**config.mk**
```make
export PLATFORM = asap7
export DESIGN_NAME = pc_seq
export DESIGN_NICKNAME = d
export VERILOG_FILES = /design/src/rtl/pc_pkg.sv /design/src/rtl/ras_stack.sv /design/src/rtl/pc_seq.sv
export SDC_FILE = /design/constraint.sdc
export NUM_CORES = 1
export LEC_CHECK = 0
export BUFFER_PORTS_ARGS = -buffer_cell BUFx4_ASAP7_75t_R
export CAP_MARGIN = 20
export CELL_PAD_IN_SITES_DETAIL_PLACEMENT = 0
export CELL_PAD_IN_SITES_GLOBAL_PLACEMENT = 2
export CORE_MARGIN = 2
export CORE_UTILIZATION = 28
export CORNER = WC
export CTS_CLUSTER_DIAMETER = 30
export CTS_CLUSTER_SIZE = 40
export DETAILED_ROUTE_END_ITERATION = 10
export MAX_ROUTING_LAYER = M5
export PLACE_DENSITY = 0.84
export SLEW_MARGIN = 20
export SYNTH_ARGS = -nofsm -noshare
export SYNTH_HDL_FRONTEND = slang
export SYNTH_HIERARCHICAL = 1
export SYNTH_MINIMUM_KEEP_SIZE = 0
export SYNTH_SLANG_ARGS = --single-unit
```
**constraint.sdc**
```tcl
# times in ps, capacitances in fF
create_clock -name clk -period 600 [get_ports clk]
set_input_delay 60 -clock clk [delete_from_list [all_inputs] [get_ports clk]]
set_output_delay 60 -clock clk [all_outputs]
set_load 3 [all_outputs]
```
**src/rtl/pc_pkg.sv**
```systemverilog
// pc_pkg: shared types for the program-counter sequencer.
// The return-address stack is built only when PC_RAS_EN is defined.
package pc_pkg;

  // Next-PC operation codes; codes 5..7 are undefined and treated as OP_SEQ.
  typedef enum logic [2:0] {
    OP_SEQ  = 3'd0,
    OP_BR   = 3'd1,
    OP_JMP  = 3'd2,
    OP_CALL = 3'd3,
    OP_RET  = 3'd4
  } pc_op_t;

endpackage

```
**src/rtl/ras_stack.sv**
```systemverilog
// ras_stack: circular return-address stack.
// Entries live in a ring addressed by a write pointer; the live entries are
// the COUNT slots just below the pointer. Pushing onto a full stack
// overwrites the oldest slot, because that slot is the one under the pointer.
module ras_stack #(
  parameter int W     = 16,
  parameter int DEPTH = 4,
  localparam int IDX_W = (DEPTH > 1) ? $clog2(DEPTH) : 1,
  localparam int CNT_W = $clog2(DEPTH + 1)
) (
  input  logic             clk,
  input  logic             reset_n,
  input  logic             push_i,
  input  logic             pop_i,
  input  logic [W-1:0]     data_i,
  output logic [W-1:0]     data_o,
  output logic [CNT_W-1:0] count_o,
  output logic             full_o,
  output logic             empty_o
);

  logic [W-1:0]     mem_q [DEPTH];
  logic [IDX_W-1:0] ptr_q, ptr_d, ptr_inc, ptr_dec;
  logic [CNT_W-1:0] cnt_q, cnt_d;

  assign full_o  = (cnt_q == CNT_W'(DEPTH));
  assign empty_o = (cnt_q == '0);
  assign count_o = cnt_q;

  // Ring pointer neighbours; DEPTH need not be a power of two.
  always_comb begin
    ptr_inc = (ptr_q == IDX_W'(DEPTH - 1)) ? '0 : ptr_q + IDX_W'(1);
    ptr_dec = (ptr_q == '0) ? IDX_W'(DEPTH - 1) : ptr_q - IDX_W'(1);
  end

  // Top of stack is the slot just below the write pointer.
  assign data_o = mem_q[ptr_dec];

  // Pointer/count update; count saturates at DEPTH on overwrite, pop of empty is ignored.
  always_comb begin
    ptr_d = ptr_q;
    cnt_d = cnt_q;
    if (push_i) begin
      ptr_d = ptr_inc;
      if (!full_o) cnt_d = cnt_q + CNT_W'(1);
    end else if (pop_i && !empty_o) begin
      ptr_d = ptr_dec;
      cnt_d = cnt_q - CNT_W'(1);
    end
  end

  // Control state register with asynchronous clear.
  always_ff @(posedge clk or negedge reset_n) begin
    if (!reset_n) begin
      ptr_q <= '0;
      cnt_q <= '0;
    end else begin
      ptr_q <= ptr_d;
      cnt_q <= cnt_d;
    end
  end

  // Storage is not reset; an empty count makes stale contents unreachable.
  always_ff @(posedge clk) begin
    if (push_i) mem_q[ptr_q] <= data_i;
  end

endmodule

```
**src/rtl/pc_seq.sv**
```systemverilog
// pc_seq: program-counter sequencer with optional return-address stack.
// Define PC_RAS_EN to build the stack; otherwise CALL/RET act as JMP and the
// stack status outputs are constant (ras_empty=1, ras_ovf=ras_udf=0).
module pc_seq
  import pc_pkg::*;
#(
  parameter int              PC_W      = 16,
  parameter int              INC_STEP  = 2,
  parameter logic [PC_W-1:0] RESET_VEC = PC_W'(16'h0000),
  parameter int              RAS_DEPTH = 4
) (
  input  logic            clk,
  input  logic            reset_n,
  input  logic            en,
  input  logic            flush,
  input  logic [PC_W-1:0] flush_target,
  input  logic [2:0]      op,
  input  logic [PC_W-1:0] target,
  output logic [PC_W-1:0] pc,
  output logic [PC_W-1:0] pc_plus,
  output logic            ras_empty,
  output logic            ras_ovf,
  output logic            ras_udf
);

  if (RAS_DEPTH < 2 || RAS_DEPTH > 16) begin : g_depth_chk
    $error("pc_seq: RAS_DEPTH must be within 2..16");
  end

  logic [PC_W-1:0] pc_q, pc_d;
  pc_op_t          op_s;

  assign op_s    = pc_op_t'(op);
  assign pc      = pc_q;
  // Wraps modulo 2^PC_W by construction.
  assign pc_plus = pc_q + PC_W'(INC_STEP);

`ifdef PC_RAS_EN
  localparam int CNT_W = $clog2(RAS_DEPTH + 1);

  logic             push, pop;
  logic             ovf_q, ovf_d, udf_q, udf_d;
  logic [PC_W-1:0]  ras_top;
  logic [CNT_W-1:0] ras_count;
  logic             ras_full, ras_none;

  ras_stack #(
    .W     (PC_W),
    .DEPTH (RAS_DEPTH)
  ) u_ras (
    .clk     (clk),
    .reset_n (reset_n),
    .push_i  (push),
    .pop_i   (pop),
    .data_i  (pc_plus),
    .data_o  (ras_top),
    .count_o (ras_count),
    .full_o  (ras_full),
    .empty_o (ras_none)
  );

  assign ras_empty = (ras_count == '0);
  assign ras_ovf   = ovf_q;
  assign ras_udf   = udf_q;
`else
  assign ras_empty = 1'b1;
  assign ras_ovf   = 1'b0;
  assign ras_udf   = 1'b0;
`endif

  // Next-PC selection: flush beats enable; a stall holds PC and stack.
  always_comb begin
    pc_d = pc_q;
`ifdef PC_RAS_EN
    push  = 1'b0;
    pop   = 1'b0;
    ovf_d = 1'b0;
    udf_d = 1'b0;
`endif
    if (flush) begin
      pc_d = flush_target;
    end else if (en) begin
      case (op_s)
        OP_SEQ:         pc_d = pc_plus;
        OP_BR, OP_JMP:  pc_d = target;
`ifdef PC_RAS_EN
        OP_CALL: begin
          pc_d  = target;
          push  = 1'b1;
          ovf_d = ras_full;
        end
        OP_RET: begin
          if (ras_none) begin
            pc_d  = target;
            udf_d = 1'b1;
          end else begin
            pc_d = ras_top;
            pop  = 1'b1;
          end
        end
`else
        OP_CALL, OP_RET: pc_d = target;
`endif
        default:        pc_d = pc_plus;
      endcase
    end
  end

  // PC register; reset forces the reset vector immediately.
  always_ff @(posedge clk or negedge reset_n) begin
    if (!reset_n) pc_q <= RESET_VEC;
    else          pc_q <= pc_d;
  end

`ifdef PC_RAS_EN
  // Overflow/underflow flags: one-cycle pulses following the offending edge.
  always_ff @(posedge clk or negedge reset_n) begin
    if (!reset_n) begin
      ovf_q <= 1'b0;
      udf_q <= 1'b0;
    end else begin
      ovf_q <= ovf_d;
      udf_q <= udf_d;
    end
  end
`endif

endmodule

```
; After elaboration in Yosys (flattened, before gate mapping)
; Cells that the tools add are included.
[classes]
eq_ne = 4
n_reduce_logical = 2
add_sub_neg = 1
mux = 3
[ops]
columns = cell, n
row1 = two-way mux 16 bit, 3
row2 = adder 16 x 2 -> 16 bit (second input constant), 1
row3 = == test 3 x 2 -> 1 bit (second input constant), 2
row4 = OR reduction 4 bit, 1
row5 = == test 3 x 1 -> 1 bit (second input constant), 1
row6 = == test 3 bit (second input constant), 1
row7 = nonzero test 2 bit, 1
[totals]
wordCells = 11
ff_bits = 16

; Logic depth before layout (Yosys ltp)
; Gate-level depths: netlist (run 1).
[depth]
ltp_word = 5
depth_mapped = 6
mapped_depth_nobuf = 4

; Worst setup path before layout (run 1)
; OpenSTA, ideal clock, no wires.
[synth_timing]
path_kind = flip-flop to output port
startpoint = register pc_q[1], in the netlist pc[1]
endpoint = output port pc_plus[15]
arrival_ps = 446.4
path_buffers = 2
required_time_ps = 540.0
path_slack_ps = 93.6
path_stages_with_launch = 7
path_cell_list = DFFASRHQNx1 > BUFx6f > OR5x1 > BUFx6f > OR3x1 > OR5x1 > AND2x2
[synth_between]
elab_chain_cells = 1
[synth_rtl]
columns = element, line_no
row1 = from (decl), pc_seq.sv:30  ; logic [PC_W-1:0] pc_q, pc_d;
row2 = from (signal assigned), pc_seq.sv:112  ; else pc_q <= pc_d;
row3 = adder 16 x 2 -> 16 bit, pc_seq.sv:36  ; assign pc_plus = pc_q + PC_W'(INC_STEP);
row4 = to (decl), pc_seq.sv:20  ; output logic [PC_W-1:0] pc_plus,
; No other way between the ends.

; Worst setup path in the final report (run 1)
[layout_timing]
startpoint = register pc_q[7], in the netlist pc[7]
endpoint = output port pc_plus[15]
; The elaborated chain is that of the path after synthesis.

==> impl_metrics.yaml, run 1 <==
place:
  post-dp-hpwl_um: 484
  finalWeightedCongestion: 0.585
  place_area_sq_um: 28.8
  port_buffers: 70
global_routing:
  grtUsageTotal_pct: 6.06
  grt_pass1_wl_um: 905
  grt_pass1_vias: 1777
  grt_max_degree: 34
  overflow: 0
sta:
  rsz0062_at_grt: "no"
  fin_worst_skew_ps: 4.83
  hold_viol: 0
  setup-tns-final_ps: 0
  finalMaxSlewViolations: 0
  fin_crit_ps: 572
  slew_headroom_pct: 53.0
  max_slew.worst_pin.slew_ps: 150
  fin_crit_sh_pct: 95.4
  fmax_mhz: 1750
  finalSetupViolations: 0
  fin_hold_ws_ps: 17.3
setup_path:
  r2r-start: "pc[3]"
  cpMostUsedCell: "OR5x1"
  crit_family: "simple AND/OR/NAND/NOR gates"
  r2r.worst_path.cells: 5
  slowest_stage: "DFFASRHQNx1"
  critPathLaunchType: "flop"
  critPathCaptureType: "primary output"
  path_cells: "OR5x1 -> OR3x1 -> OR5x1 -> AND2x2 -> BUFx4"
  r2r_slack_ps: 167
  r2r_end: "pc[10]"
  crit_path_max_incr_delay_ps: 134
  path_buf_inv: 1
  cp.arrival_ps: 512
  worstPathMaxFanout: 8
  worstPathRequired_ps: 540
  path_class: "flop to primary output"
cells_and_area:
  n_antenna_cell: 0
  nets: 279
  design_area_sq_um: 29.1
  largest_reg_flops: 16
  layout-drive-gt1-share_pct: 43.3
  syn2layout_area_growth_pct: 43.6
  final_util_pct: 42.6
synthesis:
  yosys_warnings: 32
  syn-instance-count: 160
  ys_top_cells_by_count: "INVx1, OR3x1, DFFASRHQNx1"
  synth_area_leader_cell: "DFFASRHQNx1"
  synth_top_area_share_pct: 29.9
  synth_area_leaders: "DFFASRHQNx1, AO221x1, OR3x1"
  netlist_area_sq_um: 20.3
  ys_seq_area_share_pct: 29.9
  synth_area_per_cell_sq_um: 0.127
  ys_ff_latch: 16
  synthDistinctLibCells: 31
  post-synth-top-count-cell: "INVx1"
  synth-main-ff-cell: "DFFASRHQNx1"
  async_reset_ff_share_pct: 100
floorplanning:
  fp.coreArea_sq_um: 68.2
  die_x_um: 12.5
  num_rows: 30
  ioPinCount: 74
  start_util_pct: 29.7
  die-area_sq_um: 156
  fp.dieH_um: 12.5
clock_network:
  ctsResizeCount: 0
  clockBufferDepth: 2
  clkTransAtPathRegs_ps: 42
  cts_tree: "built"
  cts-root-buf: "BUFx2"
  clk_latency_ps: 64
  cts.sinks: 16
  htreeDepth: 1
  numCtsBuffers: 3
min_path:
  hold_path.class: "primary input to async pin"
route:
  firstDrtPassIters: 4
  drc: 0
  antenna_left: 0
  drt_iter0_markers: 45
  wl_um: 597
  viasPerCell: 5.80
  via_count: 1727
  wire_per_inst_um: 2.00
power_and_ir_drop:
  vdd_drop_max_mv: 0.688
  power_density_nw_per_um2: 2830
  p_leak_nw: 287
  power_mw: 0.0824
run:
  cap_violations: 0
outcome:
  status: "finished, final reports clean"
layout by cell type, fill, tap and decap left out, types with 3 or more instances in the layout:
master	n
AO221x1	12
BUFx4	70
BUFx2	7
OAI21x1	5
OR5x1	4
AO31x2	4
OR4x1	3
AND2x2	7
INVx1	31
NOR2x1	4
DFFASRHQNx1	16
AO21x1	11
OR3x1	18
XNOR2x2	7
TIEHIx1	17
area by class of cell:
| type | instances | area, sq um |
|---|---|---|
| inverter | 31 | 1.36 |
| tap | 60 | 1.75 |
| fill | 367 | 39.1 |
| timing repair buffer | 74 | 7.44 |
| sequential | 16 | 6.07 |
| clock buffer | 3 | 0.219 |
| tie | 19 | 0.831 |
| multi-input combinational | 95 | 11.4 |
worst max path at each step:
stage / startpoint / end / slack [ps] / cells past startpoint
6_report: pc[7] / pc_plus[15] / 28 / 5
5_1_grt: pc[7] / pc_plus[15] / 11 / 5
4_1_cts: pc[7] / pc_plus[15] / 25 / 5
3_5_place_dp: pc[7] / pc_plus[15] / 105 / 5
3_3_place_gp: pc[7] / pc_plus[15] / 108 / 5
2_1_floorplan: pc[1] / pc_plus[15] / 94 / 6
per-layer routing:
metal	global-route usage, %	vias to the layer above	wire [um]
M6	-	0	0
M7	-	-	0
M2	9.70	890	222
M1	-	690	-
M3	7.82	112	237
M5	2.07	0	43
M4	3.52	35	94
power by group:
part / internal, mW / switching (mW)
combinational: 0.0236 / 0.0201
sequential: 0.0232 / 0.00367
clock: 0.00404 / 0.00743
total: 0.0508 / 0.0312
logic make-up (layout without fill, tap and decap cells):
kind of cell	after synthesis	count (layout)	share of synthesized area, %
compound gates	41	41	27.9
flops	16	16	29.9
buf+inv	47	108	13.2
other cells	2	19	0.432
xor+xnor	10	10	8.06
simple gates	44	44	20.4
per-stage QoR:
step,setup WS [ps],instances
after floorplan,93.6,177
after global routing,10.9,298
after CTS,25.4,298
after global placement,108,294
final,27.7,298
after detailed placement,105,294
what timing repair did:
action	4_1_cts	5_1_grt
endpoints found under the setup margin	0	0
hold endpoints to repair	16	0
setup buffers	0	0
hold buffers	1	0
Note: power is estimated with default switching activity, not from simulation.
==> inputs of run 2 (changes only) <==
- ABC_AREA: default -> 1
- CORE_UTILIZATION: 28 -> 29
- PLACE_DENSITY: 0.84 -> 0.86
==> impl_metrics.yaml, run 2 <==
synthesis:
  syn-instance-count: 192
  synthDistinctLibCells: 22
  synth_area_leader_cell: "DFFASRHQNx1"
  async_reset_ff_share_pct: 100
  ys_top_cells_by_count: "INVx1, OAI21x1, NOR2x1"
  synth_area_leaders: "DFFASRHQNx1, OAI21x1, AOI22x1"
  ys_seq_area_share_pct: 26.9
  synth_area_per_cell_sq_um: 0.117
  synth-main-ff-cell: "DFFASRHQNx1"
  post-synth-top-count-cell: "INVx1"
  synth_top_area_share_pct: 26.9
  yosys_warnings: 32
  ys_ff_latch: 16
  netlist_area_sq_um: 22.5
global_routing:
  grt_max_degree: 32
  grt_util_m2_pct: 9.10
  use_m4_pct: 1.96
  grt_pass1_wl_um: 966
  grtUsageTotal_pct: 5.99
  grt_pass1_vias: 1952
  grt_use_m3_pct: 8.78
  grt_busiest_layer: "M2"
  overflow: 0
setup_path:
  cp.arrival_ps: 443
  path_class: "flop to primary output"
  worstPathRequired_ps: 540
  crit_family: "simple AND/OR/NAND/NOR gates"
  path_cells: "NOR2x2 -> NAND2x2 -> INVx1 -> NAND2x1 -> OAI21x1 -> AND2x2 -> BUFx4"
  path_buf_inv: 2
  crit_path_max_incr_delay_ps: 120
  critPathLaunchType: "flop"
  slowest_stage: "DFFASRHQNx1"
  critPathCaptureType: "primary output"
  worstPathMaxFanout: 5
power_and_ir_drop:
  p_leak_nw: 329
  power.switching_mw: 0.0391
  p_comb_share_pct: 54.0
  power_mw: 0.0960
  pwr-share-seq_pct: 28.4
  intPower_mw: 0.0566
  clkPwrFrac_pct: 17.6
  vdd_drop_max_mv: 0.641
  switching_share_pct: 40.7
  power_density_nw_per_um2: 2990
place:
  port_buffers: 70
  placed_cells_incl_taps: 334
  post-dp-hpwl_um: 526
  pre_cts_ws_ps: 176
  finalWeightedCongestion: 0.564
cells_and_area:
  n_antenna_cell: 0
  syn2layout_area_growth_pct: 42.6
  mostFrequentLayoutCell: "BUFx4"
  nets: 315
  largest_reg_flops: 16
  finalNonFillerCells: 339
  mostFrequentLayoutCells: "BUFx4, INVx1, OAI21x1"
  n_fill_cell: 430
  layout-drive-gt1-share_pct: 39.6
clock_network:
  clockBufferDepth: 2
  post-cts-setup-buffer-count: 0
  cts_tree: "built"
  cts-root-buf: "BUFx2"
  htreeDepth: 1
  clkTransAtPathRegs_ps: 50
  cts.sinks: 16
  numCtsBuffers: 3
  clk_latency_ps: 67
route:
  viasPerCell: 5.38
  wl_um: 613
  wire_per_inst_um: 1.81
  firstDrtPassIters: 3
  m2_length_um: 226
  dr_wl_m4_um: 55
  drt_iter0_markers: 30
  wl_m3_um: 272
  via_count: 1824
  drc: 0
  antenna_left: 0
floorplanning:
  die_x_um: 12.8
  num_rows: 32
  start_util_pct: 29.8
  die-area_sq_um: 164
  fp.coreArea_sq_um: 75.6
  fp.dieH_um: 12.8
  ioPinCount: 74
run:
  cap_violations: 0
sta:
  finalMaxSlewViolations: 0
  fmax_mhz: 1990
  fin_crit_ps: 503
  fin_hold_ws_ps: 15.6
  rsz0062_at_grt: "no"
  slew_headroom_pct: 30.8
  fin_worst_skew_ps: 6.34
  setup-tns-final_ps: 0
  fin_crit_sh_pct: 83.8
  hold_viol: 0
  setup_slack_ps: 97.5
  finalSetupViolations: 0
  max_slew.worst_pin.slew_ps: 222
min_path:
  hold_path.class: "primary input to async pin"
outcome:
  status: "finished, final reports clean"
-- run 2: cell types whose count changed after synthesis, sizes merged, moves of 8 or more --
| cell | change |
|---|---|
| NOR2 | +20 |
| OR3 | -18 |
| NAND2 | +17 |
| OAI21 | +16 |
| AOI22 | +15 |
| AO221 | -12 |
| INV | +8 |
| XNOR2 | -8 |
-- run 2: path summary, 6_finish.rpt --
kind	slack, ps	start	endpoint	depth (start not counted)
worst min-delay path	16	reset_n	pc[4]	2
worst min register to register	113	pc[0]	pc[0]	3
worst max-delay path	97	pc[1]	pc_plus[10]	7
max in group asynchronous	558	reset_n	pc[15]	2
worst max register to register	227	pc[5]	pc[9]	6
min in group clk	24	flush_target[13]	pc[13]	3
-- run 2: layout make-up --
cell class / instances / area [sq um] / share of cell area, %
tie: 19 / 0.831 / 2.59
multi-input combinational: 124 / 13.8 / 42.9
sequential: 16 / 6.07 / 18.9
clock buffer: 4 / 0.394 / 1.22
timing repair buffer: 73 / 7.45 / 23.2
inverter: 39 / 1.76 / 5.49
tap: 64 / 1.87 / 5.80
-- run 2: kinds of logic after synthesis --
logic type | Yosys count | synth area share [%]
other | 2 | 0.388
AOI/OAI and AO/OA | 59 | 30.5
DFF | 16 | 26.9
xor gates and xnor gates | 9 | 6.40
and+or+nand+nor | 56 | 24.2
buffers and inverters | 50 | 11.6
-- run 2: through the flow --
| stage | util, % | instance area (sq um) |
|---|---|---|
| floorplan | - | 23.3 |
| global placement | 41.6 | 31.4 |
| detailed placement | 41.9 | 31.7 |
| CTS | 42.5 | 32.1 |
| global route | 42.5 | 32.1 |
| finish | 42.5 | 32.1 |
-- run 2: worst reg2reg max path, delay by kind of cell (launching register included) --
| family | cells | stage delay [ps] |
|---|---|---|
| AO/OA/AOI/OAI | 1 | 26 |
| flip-flops | 1 | 131 |
| XOR/XNOR | 1 | 58 |
| AND/OR/NAND/NOR | 4 | 131 |
-- run 2: per-layer routing --
metal  part of all wire [%]  vias up
M7                        0        -
M6                        0        0
M5                      9.5        0
M4                      9.0       44
M3                       44      101
M2                       37      933
M1                        -      746
-- run 2: repair_timing --
action                    in CTS  in global routing
hold buffers                   1                  0
resized for setup              0                  0
hold endpoints to repair      16                  0
-- run 2: power groups by stage --
stage                     combinational (mW)  sequential, mW  clock, mW
final                                 0.0519          0.0273     0.0169
after global routing                  0.0551          0.0276     0.0176
after CTS                             0.0528          0.0274     0.0169
after detailed placement              0.0525          0.0280          0
after global placement                0.0524          0.0279          0
after floorplan                       0.0328          0.0277          0
==> inputs of run 3 (changes only) <==
- CORE_UTILIZATION: 29 -> 26
- PLACE_DENSITY: 0.86 -> 0.82
- clock period: 600 -> 420 ps (I/O delays scaled with it)
==> impl_metrics.yaml, run 3 (same netlist as run 2, synthesis figures left out) <==
outcome:
  status: "finished with violations"
  failed_checks: "negative setup slack"
sta:
  finalSetupViolations: 4
  fin_hold_ws_ps: 9.45
  rsz0062_at_grt: "yes"
  fmax_mhz: 2340
  setup-tns-final_ps: -10.8
  setup_slack_ps: -8.18
  fin_crit_sh_pct: 102
  fin_worst_skew_ps: 6.09
  fin_crit_ps: 428
  max_slew.worst_pin.slew_ps: 189
  hold_viol: 0
  finalMaxSlewViolations: 0
  slew_headroom_pct: 41.0
min_path:
  hold_start: "flush_target[4]"
  hold_depth: 3
  hold_path.class: "primary input to flop"
place:
  finalWeightedCongestion: 0.595
  post-dp-hpwl_um: 543
  place_area_sq_um: 32.1
  pre_cts_ws_ps: 24.7
  port_buffers: 70
floorplanning:
  die_x_um: 13.3
  num_rows: 33
  start_util_pct: 27.4
  die-area_sq_um: 177
  ioPinCount: 74
  fp.dieH_um: 13.3
  fp.coreArea_sq_um: 82.3
setup_path:
  r2r.worst_path.cells: 8
  cp.arrival_ps: 386
  critPathCaptureType: "primary output"
  critPathLaunchType: "flop"
  r2r-start: "pc[2]"
  path_class: "flop to primary output"
  worstPathMaxFanout: 3
  cp-startpoint: "pc[2]"
  worstPathRequired_ps: 378
global_routing:
  grtUsageTotal_pct: 5.74
  grt_pass1_vias: 1967
  grt_max_degree: 25
  overflow: 0
  grt_pass1_wl_um: 996
route:
  via_count: 1966
  dr_wl_m4_um: 68
  drc: 0
  m2_length_um: 236
  wire_per_inst_um: 1.73
  wl_um: 646
  antenna_left: 0
  firstDrtPassIters: 3
  wl_m3_um: 287
  viasPerCell: 5.26
  drt_iter0_markers: 30
  top_layer: "M5"
cells_and_area:
  final_util_pct: 43.6
  largest_reg_flops: 16
  mostFrequentLayoutCells: "BUFx4, INVx1, BUFx2"
  mostFrequentLayoutCell: "BUFx4"
  nets: 349
  n_antenna_cell: 0
  layout-drive-gt1-share_pct: 50.3
  n_fill_cell: 488
  design_area_sq_um: 35.9
  syn2layout_area_growth_pct: 59.3
clock_network:
  cts.sinks: 16
  clockBufferDepth: 2
  clk_latency_ps: 64
  cts-root-buf: "BUFx2"
  clkTransAtPathRegs_ps: 44
  numCtsBuffers: 3
  cts_tree: "built"
  htreeDepth: 1
run:
  cap_violations: 0
power_and_ir_drop:
  power_density_nw_per_um2: 3960
  p_leak_nw: 401
  vdd_drop_max_mv: 1.02
==> run 3: stage by stage <==
stage	std cells	total power, mW
global placement	341	0.116
floorplan	209	0.0863
finish	374	0.142
CTS	371	0.142
detailed placement	341	0.116
global route	374	0.149
==> run 3: timing repair <==
action,4_1_cts,5_1_grt
hold buffers,1,1
hold endpoints to repair,16,8
setup endpoints to repair,9,12
setup buffers,26,2
gates resized for setup,31,9
pin swaps,26,16
==> run 3: final timing paths <==
check	to	slack, ps
setup / recovery	pc_plus[13]	-8
hold / removal	pc[4]	9
setup reg to reg	pc[6]	39
hold reg to reg	pc[0]	112
max in group asynchronous	pc[13]	368
min in group asynchronous	pc[0]	22
==> run 3: cell type report <==
class	instances	area [sq um]	area share, %
multi-input combinational	124	14.4	40.0
timing repair buffer	107	10.7	29.7
sequential	16	6.07	16.9
tap	66	1.92	5.36
inverter	39	1.84	5.12
tie	19	0.831	2.31
clock buffer	3	0.219	0.609
==> run 3: power breakdown <==
part	total [mW]	switching, mW	internal (mW)
sequential	0.0377	0.00433	0.0334
combinational	0.0879	0.0434	0.0442
clock	0.0164	0.0106	0.00577
total	0.142	0.0583	0.0833
==> run 3: worst max-delay path: stages, from the launching register on <==
cell and delay, ps:
DFFASRHQNx1 107, NOR2x2 33, BUFx6f 32, AND2x4 29
NAND2x2 25, INVx2 18, NAND2x2 20, AND2x2 32
BUFx6f 25
==> run 3: per-layer routing <==
| metal | vias up | track usage [%] |
|---|---|---|
| M4 | 40 | 2.62 |
| M1 | 812 | - |
| M2 | 1021 | 8.72 |
| M7 | - | - |
| M5 | 0 | 2.27 |
| M3 | 93 | 8.13 |
| M6 | 0 | - |
